## src/rtl/pipeline_control.sv

```systemverilog
`timescale 1ns/1ps
// pipeline_control
// Central sequencer for the five-stage MIPS pipeline. Holds the debug
// run/step/halt mode, decodes per-cycle PC and stage enables plus the
// stage flushes for load-use stalls and branches resolved in MEM, and
// counts enabled cycles for the debug unit.
//
// Debug commands (i_start, i_step, i_stop) are single-cycle pulses with no
// handshake: a pulse is sampled at the next rising edge and its effect is
// visible on the outputs in the following cycle. Pulses that the current
// mode does not accept are simply dropped.
module pipeline_control #(
    parameter int NB_REG = 5,
    parameter int NB_CNT = 32
) (
    input  logic              i_clock,
    input  logic              i_reset,
    input  logic              i_start,
    input  logic              i_step,
    input  logic              i_stop,
    input  logic              i_WB_halt,
    input  logic              i_ID_EX_mem_read,
    input  logic [NB_REG-1:0] i_ID_EX_rt,
    input  logic [NB_REG-1:0] i_IF_ID_rs,
    input  logic [NB_REG-1:0] i_IF_ID_rt,
    input  logic              i_MEM_branch_taken,
    output logic              o_pc_enable,
    output logic              o_pc_src,
    output logic              o_stage_enable,
    output logic              o_IF_ID_write,
    output logic              o_IF_ID_flush,
    output logic              o_ID_EX_flush,
    output logic              o_EX_MEM_flush,
    output logic [1:0]        o_state,
    output logic              o_halted,
    output logic [NB_CNT-1:0] o_cycle_count
);

    typedef enum logic [1:0] {
        ST_IDLE   = 2'd0,
        ST_RUN    = 2'd1,
        ST_STEP   = 2'd2,
        ST_HALTED = 2'd3
    } state_t;

    state_t            state;
    state_t            state_next;
    logic [NB_CNT-1:0] cycle_count;
    logic              en;
    logic              load_use;
    logic              branch;

    // The pipeline only advances while free-running or during a single step.
    assign en       = (state == ST_RUN) || (state == ST_STEP);
    // A load in EX whose destination (other than $zero) feeds the instruction in ID.
    assign load_use = en && i_ID_EX_mem_read && (i_ID_EX_rt != '0) &&
                      ((i_ID_EX_rt == i_IF_ID_rs) || (i_ID_EX_rt == i_IF_ID_rt));
    assign branch   = en && i_MEM_branch_taken;

    // Mode register; reset wins over every command.
    always_ff @(posedge i_clock) begin
        if (i_reset) begin
            state <= ST_IDLE;
        end else begin
            state <= state_next;
        end
    end

    // Mode transitions driven by debug commands and the HALT instruction reaching WB.
    always_comb begin
        state_next = state;
        case (state)
            ST_IDLE: begin
                if (i_stop) begin
                    state_next = ST_IDLE;
                end else if (i_start) begin
                    state_next = ST_RUN;
                end else if (i_step) begin
                    state_next = ST_STEP;
                end
            end
            ST_RUN: begin
                if (i_WB_halt) begin
                    state_next = ST_HALTED;
                end else if (i_stop) begin
                    state_next = ST_IDLE;
                end
            end
            ST_STEP: begin
                state_next = i_WB_halt ? ST_HALTED : ST_IDLE;
            end
            ST_HALTED: begin
                state_next = ST_HALTED;
            end
            default: begin
                state_next = ST_IDLE;
            end
        endcase
    end

    // Enable/flush decode: a taken branch squashes the three younger stages and
    // overrides any stall; otherwise a load-use hazard holds PC and IF/ID for
    // one cycle and injects a bubble into ID/EX.
    always_comb begin
        o_pc_enable    = 1'b0;
        o_pc_src       = 1'b0;
        o_IF_ID_write  = 1'b0;
        o_IF_ID_flush  = 1'b0;
        o_ID_EX_flush  = 1'b0;
        o_EX_MEM_flush = 1'b0;
        if (branch) begin
            o_pc_enable    = 1'b1;
            o_pc_src       = 1'b1;
            o_IF_ID_write  = 1'b1;
            o_IF_ID_flush  = 1'b1;
            o_ID_EX_flush  = 1'b1;
            o_EX_MEM_flush = 1'b1;
        end else if (load_use) begin
            o_ID_EX_flush  = 1'b1;
        end else begin
            o_pc_enable    = en;
            o_IF_ID_write  = en;
        end
    end

    // Executed-cycle counter: counts every enabled cycle, stalls included,
    // and sticks at all-ones rather than wrapping.
    always_ff @(posedge i_clock) begin
        if (i_reset) begin
            cycle_count <= '0;
        end else if (en && (cycle_count != '1)) begin
            cycle_count <= cycle_count + {{(NB_CNT-1){1'b0}}, 1'b1};
        end
    end

    assign o_stage_enable = en;
    assign o_state        = state;
    assign o_halted       = (state == ST_HALTED);
    assign o_cycle_count  = cycle_count;

endmodule

```

## config.mk

```make
export PLATFORM = ihp-sg13g2
export DESIGN_NAME = pipeline_control
export DESIGN_NICKNAME = d
export VERILOG_FILES = /design/src/rtl/pipeline_control.sv
export SDC_FILE = /design/constraint.sdc
export NUM_CORES = 1
export LEC_CHECK = 0
export BUFFER_PORTS_ARGS = -buffer_cell sg13g2_buf_2
export CAP_MARGIN = 30
export CELL_PAD_IN_SITES_DETAIL_PLACEMENT = 0
export CELL_PAD_IN_SITES_GLOBAL_PLACEMENT = 1
export CORE_MARGIN = 20
export CORE_UTILIZATION = 38
export CTS_BUF_LIST = sg13g2_buf_4 sg13g2_buf_8
export DETAILED_ROUTE_END_ITERATION = 12
export HOLD_SLACK_MARGIN = 0.03
export PLACE_DENSITY_LB_ADDON = 0.08
export SETUP_SLACK_MARGIN = 0.5
export SLEW_MARGIN = 20
export SYNTH_ARGS = -nofsm -noshare
export SYNTH_HDL_FRONTEND = slang
export SYNTH_SLANG_ARGS = --single-unit
```

## constraint.sdc

```tcl
create_clock -name i_clock -period 1.46 [get_ports i_clock]
set_input_delay 0.219 -clock i_clock [delete_from_list [all_inputs] [get_ports i_clock]]
set_output_delay 0.219 -clock i_clock [all_outputs]
set_load 0.03 [all_outputs]
```

---- Word level (Yosys, flattened, before mapping) ----
Index checks and enable logic that the tools add are counted.
cells by class
  reduce and logical (&&, ||, !) cells .... 10
  equal/unequal tests ..................... 8
  $lt $le $gt $ge ......................... 0
  add/sub/neg operators ................... 1
  divide/modulo/power cells ............... 0
  shift-type cells ........................ 0
  bitwise logic cells ..................... 0
  $mul .................................... 0
  mux-type cells .......................... 12
operator list
  operator               number
  $add 32x1->32 const B  1
  $ne 32x32->1 const B   1
  $mux 2                 6
  $eq 5x5->1             2
  $pmux 2 s4             1
  $logic_and 1x1->1      5
  $mux 1                 5
  $reduce_bool 5->1      1
  $eq 2x2->1 const B     2
  $ne 4x4->1 const B     1
  $ne 3x3->1 const B     1
  $eq 2x1->1 const B     1
  $logic_not 2->1        1
  $logic_or 1x1->1       2
  $reduce_and 2->1       1
storage, ports and cells
  register bits after elaboration ......... 34
  output and inout port bits .............. 42
  bits in latches ......................... 0
  memories ................................ 0
  input bits .............................. 23
  logic and storage cells ................. 33
  ROM bits ................................ 0
  bits in writable memories ............... 0

---- Depth between registers and ports, before layout ----
Gate-level depths: netlist of run 1.
  depth after elaboration ................. 7
  gate-level depth with buffers ........... 7
  gate-level depth less buffers ........... 5

---- Least setup slack after synthesis of run 1 ----
OpenSTA, ideal clock, no wires.
  path type ............................... register to register
  start ................................... register cycle_count[5] (netlist: o_cycle_count[5])
  end ..................................... register cycle_count[18] (netlist: o_cycle_count[18])
  cell stages (with the launch flop) ...... 7
  setup slack ............................. -0.044 ns
  clock period less this slack ............ 1.504 ns
  arrival ................................. 1.382 ns
  required time ........................... 1.338 ns
  path buffers ............................ 1
  cell sequence ........................... dfrbpq_1 > and4_2 > nand4_1 > or2_2 > buf_2 > nor4_1 > mux2_1
on the way
  cells in the longest elaborated chain, start to end .. 2
RTL lines
  element                                                                RTL line  RTL
  from (decl)                                                            48        logic [NB_CNT-1:0] cycle_count;
  from (signal assigned)                                                 132       cycle_count <= cycle_count + {{(NB_CNT-1){1'b0}}, 1'b1};
  parallel branches: the longest is 2 deep, another holds $add 32x1->32  --
Several ways; the timed one is not identified.
A chain may end at the register's enable or synchronous reset.

---- Final worst setup path of run 1 ----
  start ................................... register cycle_count[7] (netlist: o_cycle_count[7])
  end ..................................... register cycle_count[16] (netlist: o_cycle_count[16])
Same word-level chain as after synthesis.

==> summary.md, run 1 <==
| Metric | Value |
|---|---|
| Sequential element share of the synthesized area | 0.4386 |
| Final ANT Viol Nets | 0 |
| Cts bufs inserted | 9 |
| Number of synthesized register bits | 34 |
| GRT Util Overall | 0.06048 |
| Crit path DAT | about 1.5 ns |
| Maximum VDD drop | 5.597 mV |
| CTS tree | done |
| Required @ worst endpoint | 1.57 ns |
| Hold Startpoint | i_start |
| Initial antenna violation count | 0 |
| Worst min path class | in2reg |
| Chip Height | 140.0 um |
| Relative slew slack | 0.9198 |
| Synthesized area | roughly 3800 um2 |
| Total Nets Final | 431 |
| Worst hold endpoint | o_state[1] |
| Status | complete, no violations |
| Die ar. | 19,590 um2 |
| Drt drc | 0 |
| Clock skew | 0.006413 ns |
| Crit Path Max Fanout | 6 |
| FP Rows | 25 |
| Reg2Reg Depth | 7 |
| Highest Clock Rate | ~750 MHz |
| GPL Wtd Cong | 0.5078 |
| RR Endpoint | o_cycle_count[16] |
| Finished Cell Area | 5728 um2 |
| Synth top area cells | dfrbpq_1, mux2_1, nor3_1 |
| # Max-Cap Violations | 0 |
| Avg Cell Area, Syn | 15.37 um2 |
| Main synth FF type | dfrbpq_1 |
| Avg Vias per Cell | ~5.3 |
| Setup TNS | 0 ns |
| Final setup violation count | 0 |
| DR vias | 2,189 |
| Clock network power share | 0.236 |
| Die Width | 140.0 um |
| Fin cells | 413 |
| Crit end category | flop |
| Power Density | between 300 and 400 nW/um2 |
| Largest net degree at the start of global routing | 9 |
| Mapped Cells | ~250 |
| Grt total ovfl | 0 |
| Cell Int Power | 1.663 mW |
| Max Root-Sink Buffers | 2 |
| CTS H-tree lvls | 3 |
| Layout cell share with drive strength beyond 1 | 0.3874 |
| Seq pwr share | 0.624 |
| FF-to-FF Start | o_cycle_count[7] |
| Area leader, netlist | dfrbpq_1 |
| IO buf count | 64 |
| Share of the synthesized area in the top cell type | 0.4386 |
| Post-place instance area | around 4800 um2 |
| Post-layout minimum cycle time | 1.342 ns |
| WL per Instance | 22.13 um |
| Crit path kind | reg2reg |
| Count of pins over their slew limit | 0 |
| Post-Place Worst Slack | about 0.12 ns |
| CTS Root Cell | buf_4 |
| TAP cells | 0 |
| Leakage | 262.4 nW |
| Clk slew on worst S/H paths | roughly 0.040 ns |
| Hold depth | 4 |
| Worst R2R Setup Slack | 0.12 ns |
| Crit path launch type | flop |
| Area delta synth->final | 50.84% |
| Setup ws final | 0.1182 ns |
| Psw | 400.8 uW |
| Initial Utilization | 0.4044 |
| Total power | between 2 and 2.5 mW |
| Vias in the first global route | 2,168 |
| I/O Pins | 65 |
| RSZ-0062 raised after global routing | yes |
| Core area | 9390 um2 |
| Worst Tran Pin Value | 0.2010 ns |
| Worst-Skew Late Latency | 0.23 ns |
| Fin. Hold Viols | 0 |
| Drt first pass iters | 4 |
| Placed cell count | 353 |
| Detail Placement HPWL | between 6000 and 7000 um |
| Final wirelength | approximately 9000 um |
| First-pass GRT wire length | 13,260 um |
| Number of diodes | 0 |
| Comb power frac | 0.140 |
| Sink Count | 34 |
| Tcrit/Tclk final | 0.9190 |
| Synth cell types | 32 |
| 1st-iter DRT viols | 120 |
| Switching power as a share of total power | 0.1942 |
| Yosys Warn Count | 1 |
| Max-fanout violation count | 0 |
-- sequential cells by signal, summed over array words and instances (netlist names) --
| register | cells |
|---|---|
| o_cycle_count | 32 |
| o_state | 2 |
-- cell type report --
type                    instances  area, um2
fillers                       517       3661
multi-input cells             186       2154
flip-flops and latches         34       1707
repair buffers                131       1374
tie cells                      34      246.8
clock buffers                   9      130.6
inverters                      12      78.02
clock inverters                 7      38.10
-- placed cells by master (no fill, tap or decap), types with 6 or more instances in the layout --
cell / instances
buf_2: 64
buf_1: 46
tiehi: 34
dfrbpq_2: 23
nor2_1: 19
inv_1: 18
buf_8: 17
nor3_2: 16
nor2b_1: 14
nand3_1: 14
a21oi_1: 13
buf_4: 13
o21ai_1: 12
mux2_1: 12
xor2_1: 11
dfrbpq_1: 11
nand4_1: 9
and2_1: 7
nand2_1: 6
a21oi_2: 6
-- worst max-delay path, stage by stage, from the launching register on --
cell      delay (ns)
dfrbpq_2        0.19
and4_2          0.19
nand4_1         0.17
buf_2           0.14
or2_2           0.18
buf_1           0.09
nor3_2          0.10
mux2_1          0.17
-- worst max-delay path by stage --
| stage | startpoint | slack, ns | to |
|---|---|---|---|
| 3_3_place_gp | o_cycle_count[21] | 0.13 | o_cycle_count[29] |
| 3_5_place_dp | o_cycle_count[4] | 0.12 | o_cycle_count[21] |
| 5_1_grt | o_cycle_count[11] | 0.07 | o_cycle_count[4] |
| 2_1_floorplan | o_cycle_count[4] | 0.07 | o_cycle_count[29] |
| 6_report | o_cycle_count[7] | 0.12 | o_cycle_count[16] |
| 4_1_cts | o_cycle_count[7] | 0.17 | o_cycle_count[18] |
-- cell usage after synthesis (4+ instances only) --
| cell type | count |
|---|---|
| nand4_1 | 9 |
| buf_1 | 11 |
| and2_1 | 8 |
| nor2b_1 | 14 |
| nand2_1 | 11 |
| and4_1 | 6 |
| a21oi_1 | 19 |
| mux2_1 | 12 |
| xor2_1 | 11 |
| dfrbpq_1 | 34 |
| nand3_1 | 14 |
| or3_1 | 5 |
| inv_1 | 12 |
| nor2_1 | 23 |
| o21ai_1 | 12 |
| nor3_1 | 20 |
| nor4_1 | 4 |
-- logic make-up after synthesis --
kind of cell	Yosys count	synth area share
flip-flops	34	0.4386
XOR/XNOR	12	0.04587
other	1	0.001911
AO/OA/AOI/OAI	35	0.08838
multiplexers	12	0.05733
AND/OR/NAND/NOR	127	0.3225
buffers and inverters	26	0.04539
-- metrics by stage --
stage	hold WS, ns	utilization
floorplan	0.3424	-
global placement	0.3048	0.5105
detailed placement	0.3072	0.5105
CTS	0.2132	0.5801
global route	0.2095	0.6100
finish	0.2182	0.6100
-- metal layers --
| metal | GRT usage | vias to the layer above | routed length, um |
|---|---|---|---|
| Metal5 | 0 | - | 0 |
| Metal4 | 0.001671 | 0 | 181 |
| Metal3 | 0.09215 | 38 | 3713 |
| Metal2 | 0.1564 | 963 | 5245 |
| Metal1 | - | 1188 | - |
-- power groups by stage --
stage	Clock [mW]	Sequential (mW)	Combinational, mW
CTS	0.502	1.29	0.259
global route	0.536	1.29	0.308
global placement	0	1.31	0.191
finish	0.487	1.29	0.289
detailed placement	0	1.31	0.193
floorplan	0	1.32	0.140
-- timing repair --
item	in CTS	in global routing
gates resized for setup	46	26
setup buffers	28	16
hold buffers	0	0
pin swaps	28	18
setup endpoints to repair	39	44
No activity file was read; power rests on OpenSTA's default activity.
==> run 2, diff against run 1 <==
--- a/config.mk
+++ b/config.mk
@@ -10,7 +10,7 @@
 export CELL_PAD_IN_SITES_DETAIL_PLACEMENT = 0
 export CELL_PAD_IN_SITES_GLOBAL_PLACEMENT = 1
 export CORE_MARGIN = 20
-export CORE_UTILIZATION = 38
+export CORE_UTILIZATION = 42
 export CTS_BUF_LIST = sg13g2_buf_4 sg13g2_buf_8
 export DETAILED_ROUTE_END_ITERATION = 12
 export HOLD_SLACK_MARGIN = 0.03
==> constraint.sdc (replaced) <==
create_clock -name i_clock -period 1.4 [get_ports i_clock]
set_input_delay 0.21 -clock i_clock [delete_from_list [all_inputs] [get_ports i_clock]]
set_output_delay 0.21 -clock i_clock [all_outputs]
set_load 0.03 [all_outputs]
==> run 2 against run 1 <==
First-iteration DRC count increased by 13%. Sequential share of layout area decreased by 0.54 points. Combinational power about the same. Flip-flop and latch count unchanged. Die area decreased by 6.8%. Critical path depth unchanged. Via count decreased by 1.4%. Utilization increased by 6.9 points. Register-to-register slack improved by 0.04 ns. Global-route usage increased by 0.46 points. Cell count decreased by 0.48%. Sequential power increased by 5%. Critical endpoint is now o_cycle_count[19]. Largest cell class unchanged. Highest routed layer is now Metal5.
==> summary.md, run 2 (synthesized netlist as in run 1, its figures left out) <==
| Metric | Value |
|---|---|
| Drt first pass iters | 4 |
| Vias in the first global route | roughly 2,200 |
| Required @ worst endpoint | between 1.5 and 2 ns |
| Crit path DAT | 1.35 ns |
| Core area | 8578 um2 |
| Busiest grt layer | Metal2 |
| Finished Cell Area | 5828 um2 |
| Crit path launch type | flop |
| Max-fanout violation count | 0 |
| Die Width | 135.1 um |
| Most frequent cells in the layout | buf_2, tiehi, buf_1 |
| DR vias | 2,159 |
| Critical Path Source | o_cycle_count[5] |
| Grt Metal4 use | 0.002361 |
| CP peak stage delay | 0.19 ns |
| FP Rows | 24 |
| Number of diodes | 0 |
| GR Util Metal2 | 0.1739 |
| Detail Placement HPWL | 6111 um |
| Final wirelength | 8741 um |
| Layout cell share with drive strength beyond 1 | 0.4112 |
| 1st-iter DRT viols | between 100 and 150 |
| Sink Count | 34 |
| Min Hold Slack | 0.1836 ns |
| Avg Vias per Cell | 5.253 |
| CTS Root Cell | buf_4 |
| FF-to-FF Start | o_cycle_count[5] |
| CTS hold repair buffers | 0 |
| # Max-Cap Violations | 0 |
| WL Metal2 | a little over 5000 um |
| Fin cells | between 400 and 500 |
| Commonest non-fill, non-tap cell in the layout | buf_2 |
| Post-layout minimum cycle time | 1.240 ns |
| Leakage | 212.5 nW |
| Metal3 Use GR | 0.09431 |
| Worst min path class | in2reg |
| Drt drc | 0 |
| Chip Height | 135.1 um |
| Power Density | 365.3 nW/um2 |
| CTS tree | done |
| Cts bufs inserted | 9 |
| Hold Startpoint | i_reset |
| Cell Int Power | 1.724 mW |
| Highest Clock Rate | 806.6 MHz |
| Slowest-stage cell, CP | dfrbpq_2 |
| Crit end category | flop |
| I/O Pins | 65 |
| GRT Util Overall | 0.06505 |
| Largest net degree at the start of global routing | 9 |
| RSZ-0062 raised after global routing | yes |
| Fin. Hold Viols | 0 |
| CTS H-tree lvls | 3 |
| IO buf count | 64 |
| WL per Instance | 21.27 um |
| Metal3 wire length | 3416 um |
| Flip-flop count of the largest register after layout | 32 |
| First-pass GRT wire length | 13,150 um |
| GPL Wtd Cong | ~0.50 |
| Post-place instance area | 4781 um2 |
| Placed cell count | 351 |
| TAP cells | 0 |
| Psw | 404.9 uW |
| Max Root-Sink Buffers | 2 |
| Total Nets Final | around 430 |
| Worst Tran Pin Value | ~0.18 ns |
| Crit path kind | reg2reg |
| Metal4 WL | approximately 190 um |
| Initial antenna violation count | 0 |
| Relative slew slack | 0.9284 |
| Clock network power share | 0.234 |
| Final ANT Viol Nets | 0 |
| Clock skew | 0.005271 ns |
| Clk slew on worst S/H paths | 0.04 ns |
| Final setup violation count | 0 |
| Initial Utilization | 0.4427 |
| Crit-path cells | and4_2, nand4_1, buf_2, or2_2, buf_1, nor3_2, mux2_1 |
| Seq pwr share | 0.632 |
| Switching power as a share of total power | 0.1902 |
| Count of pins over their slew limit | 0 |
| Crit Path Max Fanout | 6 |
| Setup TNS | 0 ns |
| Comb power frac | 0.134 |
| Worst-Skew Late Latency | 0.23 ns |
| Tcrit/Tclk final | 0.8856 |
| Grt total ovfl | 0 |
| Area delta synth->final | 53.46% |
| Die ar. | 18,250 um2 |
| Maximum VDD drop | roughly 3.5 mV |
| Status | complete, no violations |
-- run 2: layout make-up --
| class | instances | area [um2] |
|---|---|---|
| Fill cell | 433 | 2751 |
| Multi-Input combinational cell | 186 | 2132 |
| Sequential cell | 34 | 1706 |
| Timing Repair Buffer | 129 | 1504 |
| Tie cell | 34 | 246.8 |
| Clock buffer | 9 | 130.6 |
| Inverter | 12 | 70.76 |
| Clock inverter | 7 | 38.10 |
-- run 2: stage by stage --
| stage | util | total power [mW] | setup slack (ns) |
|---|---|---|---|
| floorplan | - | 1.519 | 0.008973 |
| global placement | 0.5573 | 1.561 | 0.08824 |
| detailed placement | 0.5573 | 1.563 | 0.07402 |
| CTS | 0.6292 | 2.111 | 0.1730 |
| global route | 0.6794 | 2.208 | 0.09616 |
| finish | 0.6794 | 2.129 | 0.1602 |
-- run 2: routing by layer --
metal / part of all wire / vias up
Metal1: - / 1188
Metal2: 0.59 / 934
Metal3: 0.39 / 35
Metal4: 0.021 / 2
Metal5: 0.00023 / -
-- run 2: worst max-delay path: cells and delay by family (launching register included) --
kind / cells / cell delay [ns]
mux: 1 / 0.17
buf+inv: 2 / 0.22
flops: 1 / 0.19
simple gates: 4 / 0.55
-- run 2: path summary, 6_finish.rpt --
| kind | cells after the start | to | slack (ns) |
|---|---|---|---|
| setup / recovery | 7 | o_cycle_count[19] | 0.16 |
| setup reg to reg | 7 | o_cycle_count[19] | 0.16 |
| hold reg to reg | 2 | o_cycle_count[31] | 0.32 |
| hold / removal | 2 | o_cycle_count[5] | 0.18 |
-- run 2: timing repair --
item,4_1_cts,5_1_grt
setup endpoints to repair,40,50
pin swaps,26,28
gates cloned,0,0
gates resized for setup,41,51
setup buffers,28,16
-- run 2: power by group through the flow --
stage               Sequential (mW)  Combinational [mW]  Clock [mW]
floorplan                      1.37               0.146           0
CTS                            1.34               0.255       0.513
global route                   1.35               0.306       0.556
finish                         1.35               0.286       0.498
detailed placement             1.36               0.201           0
global placement               1.36               0.200           0
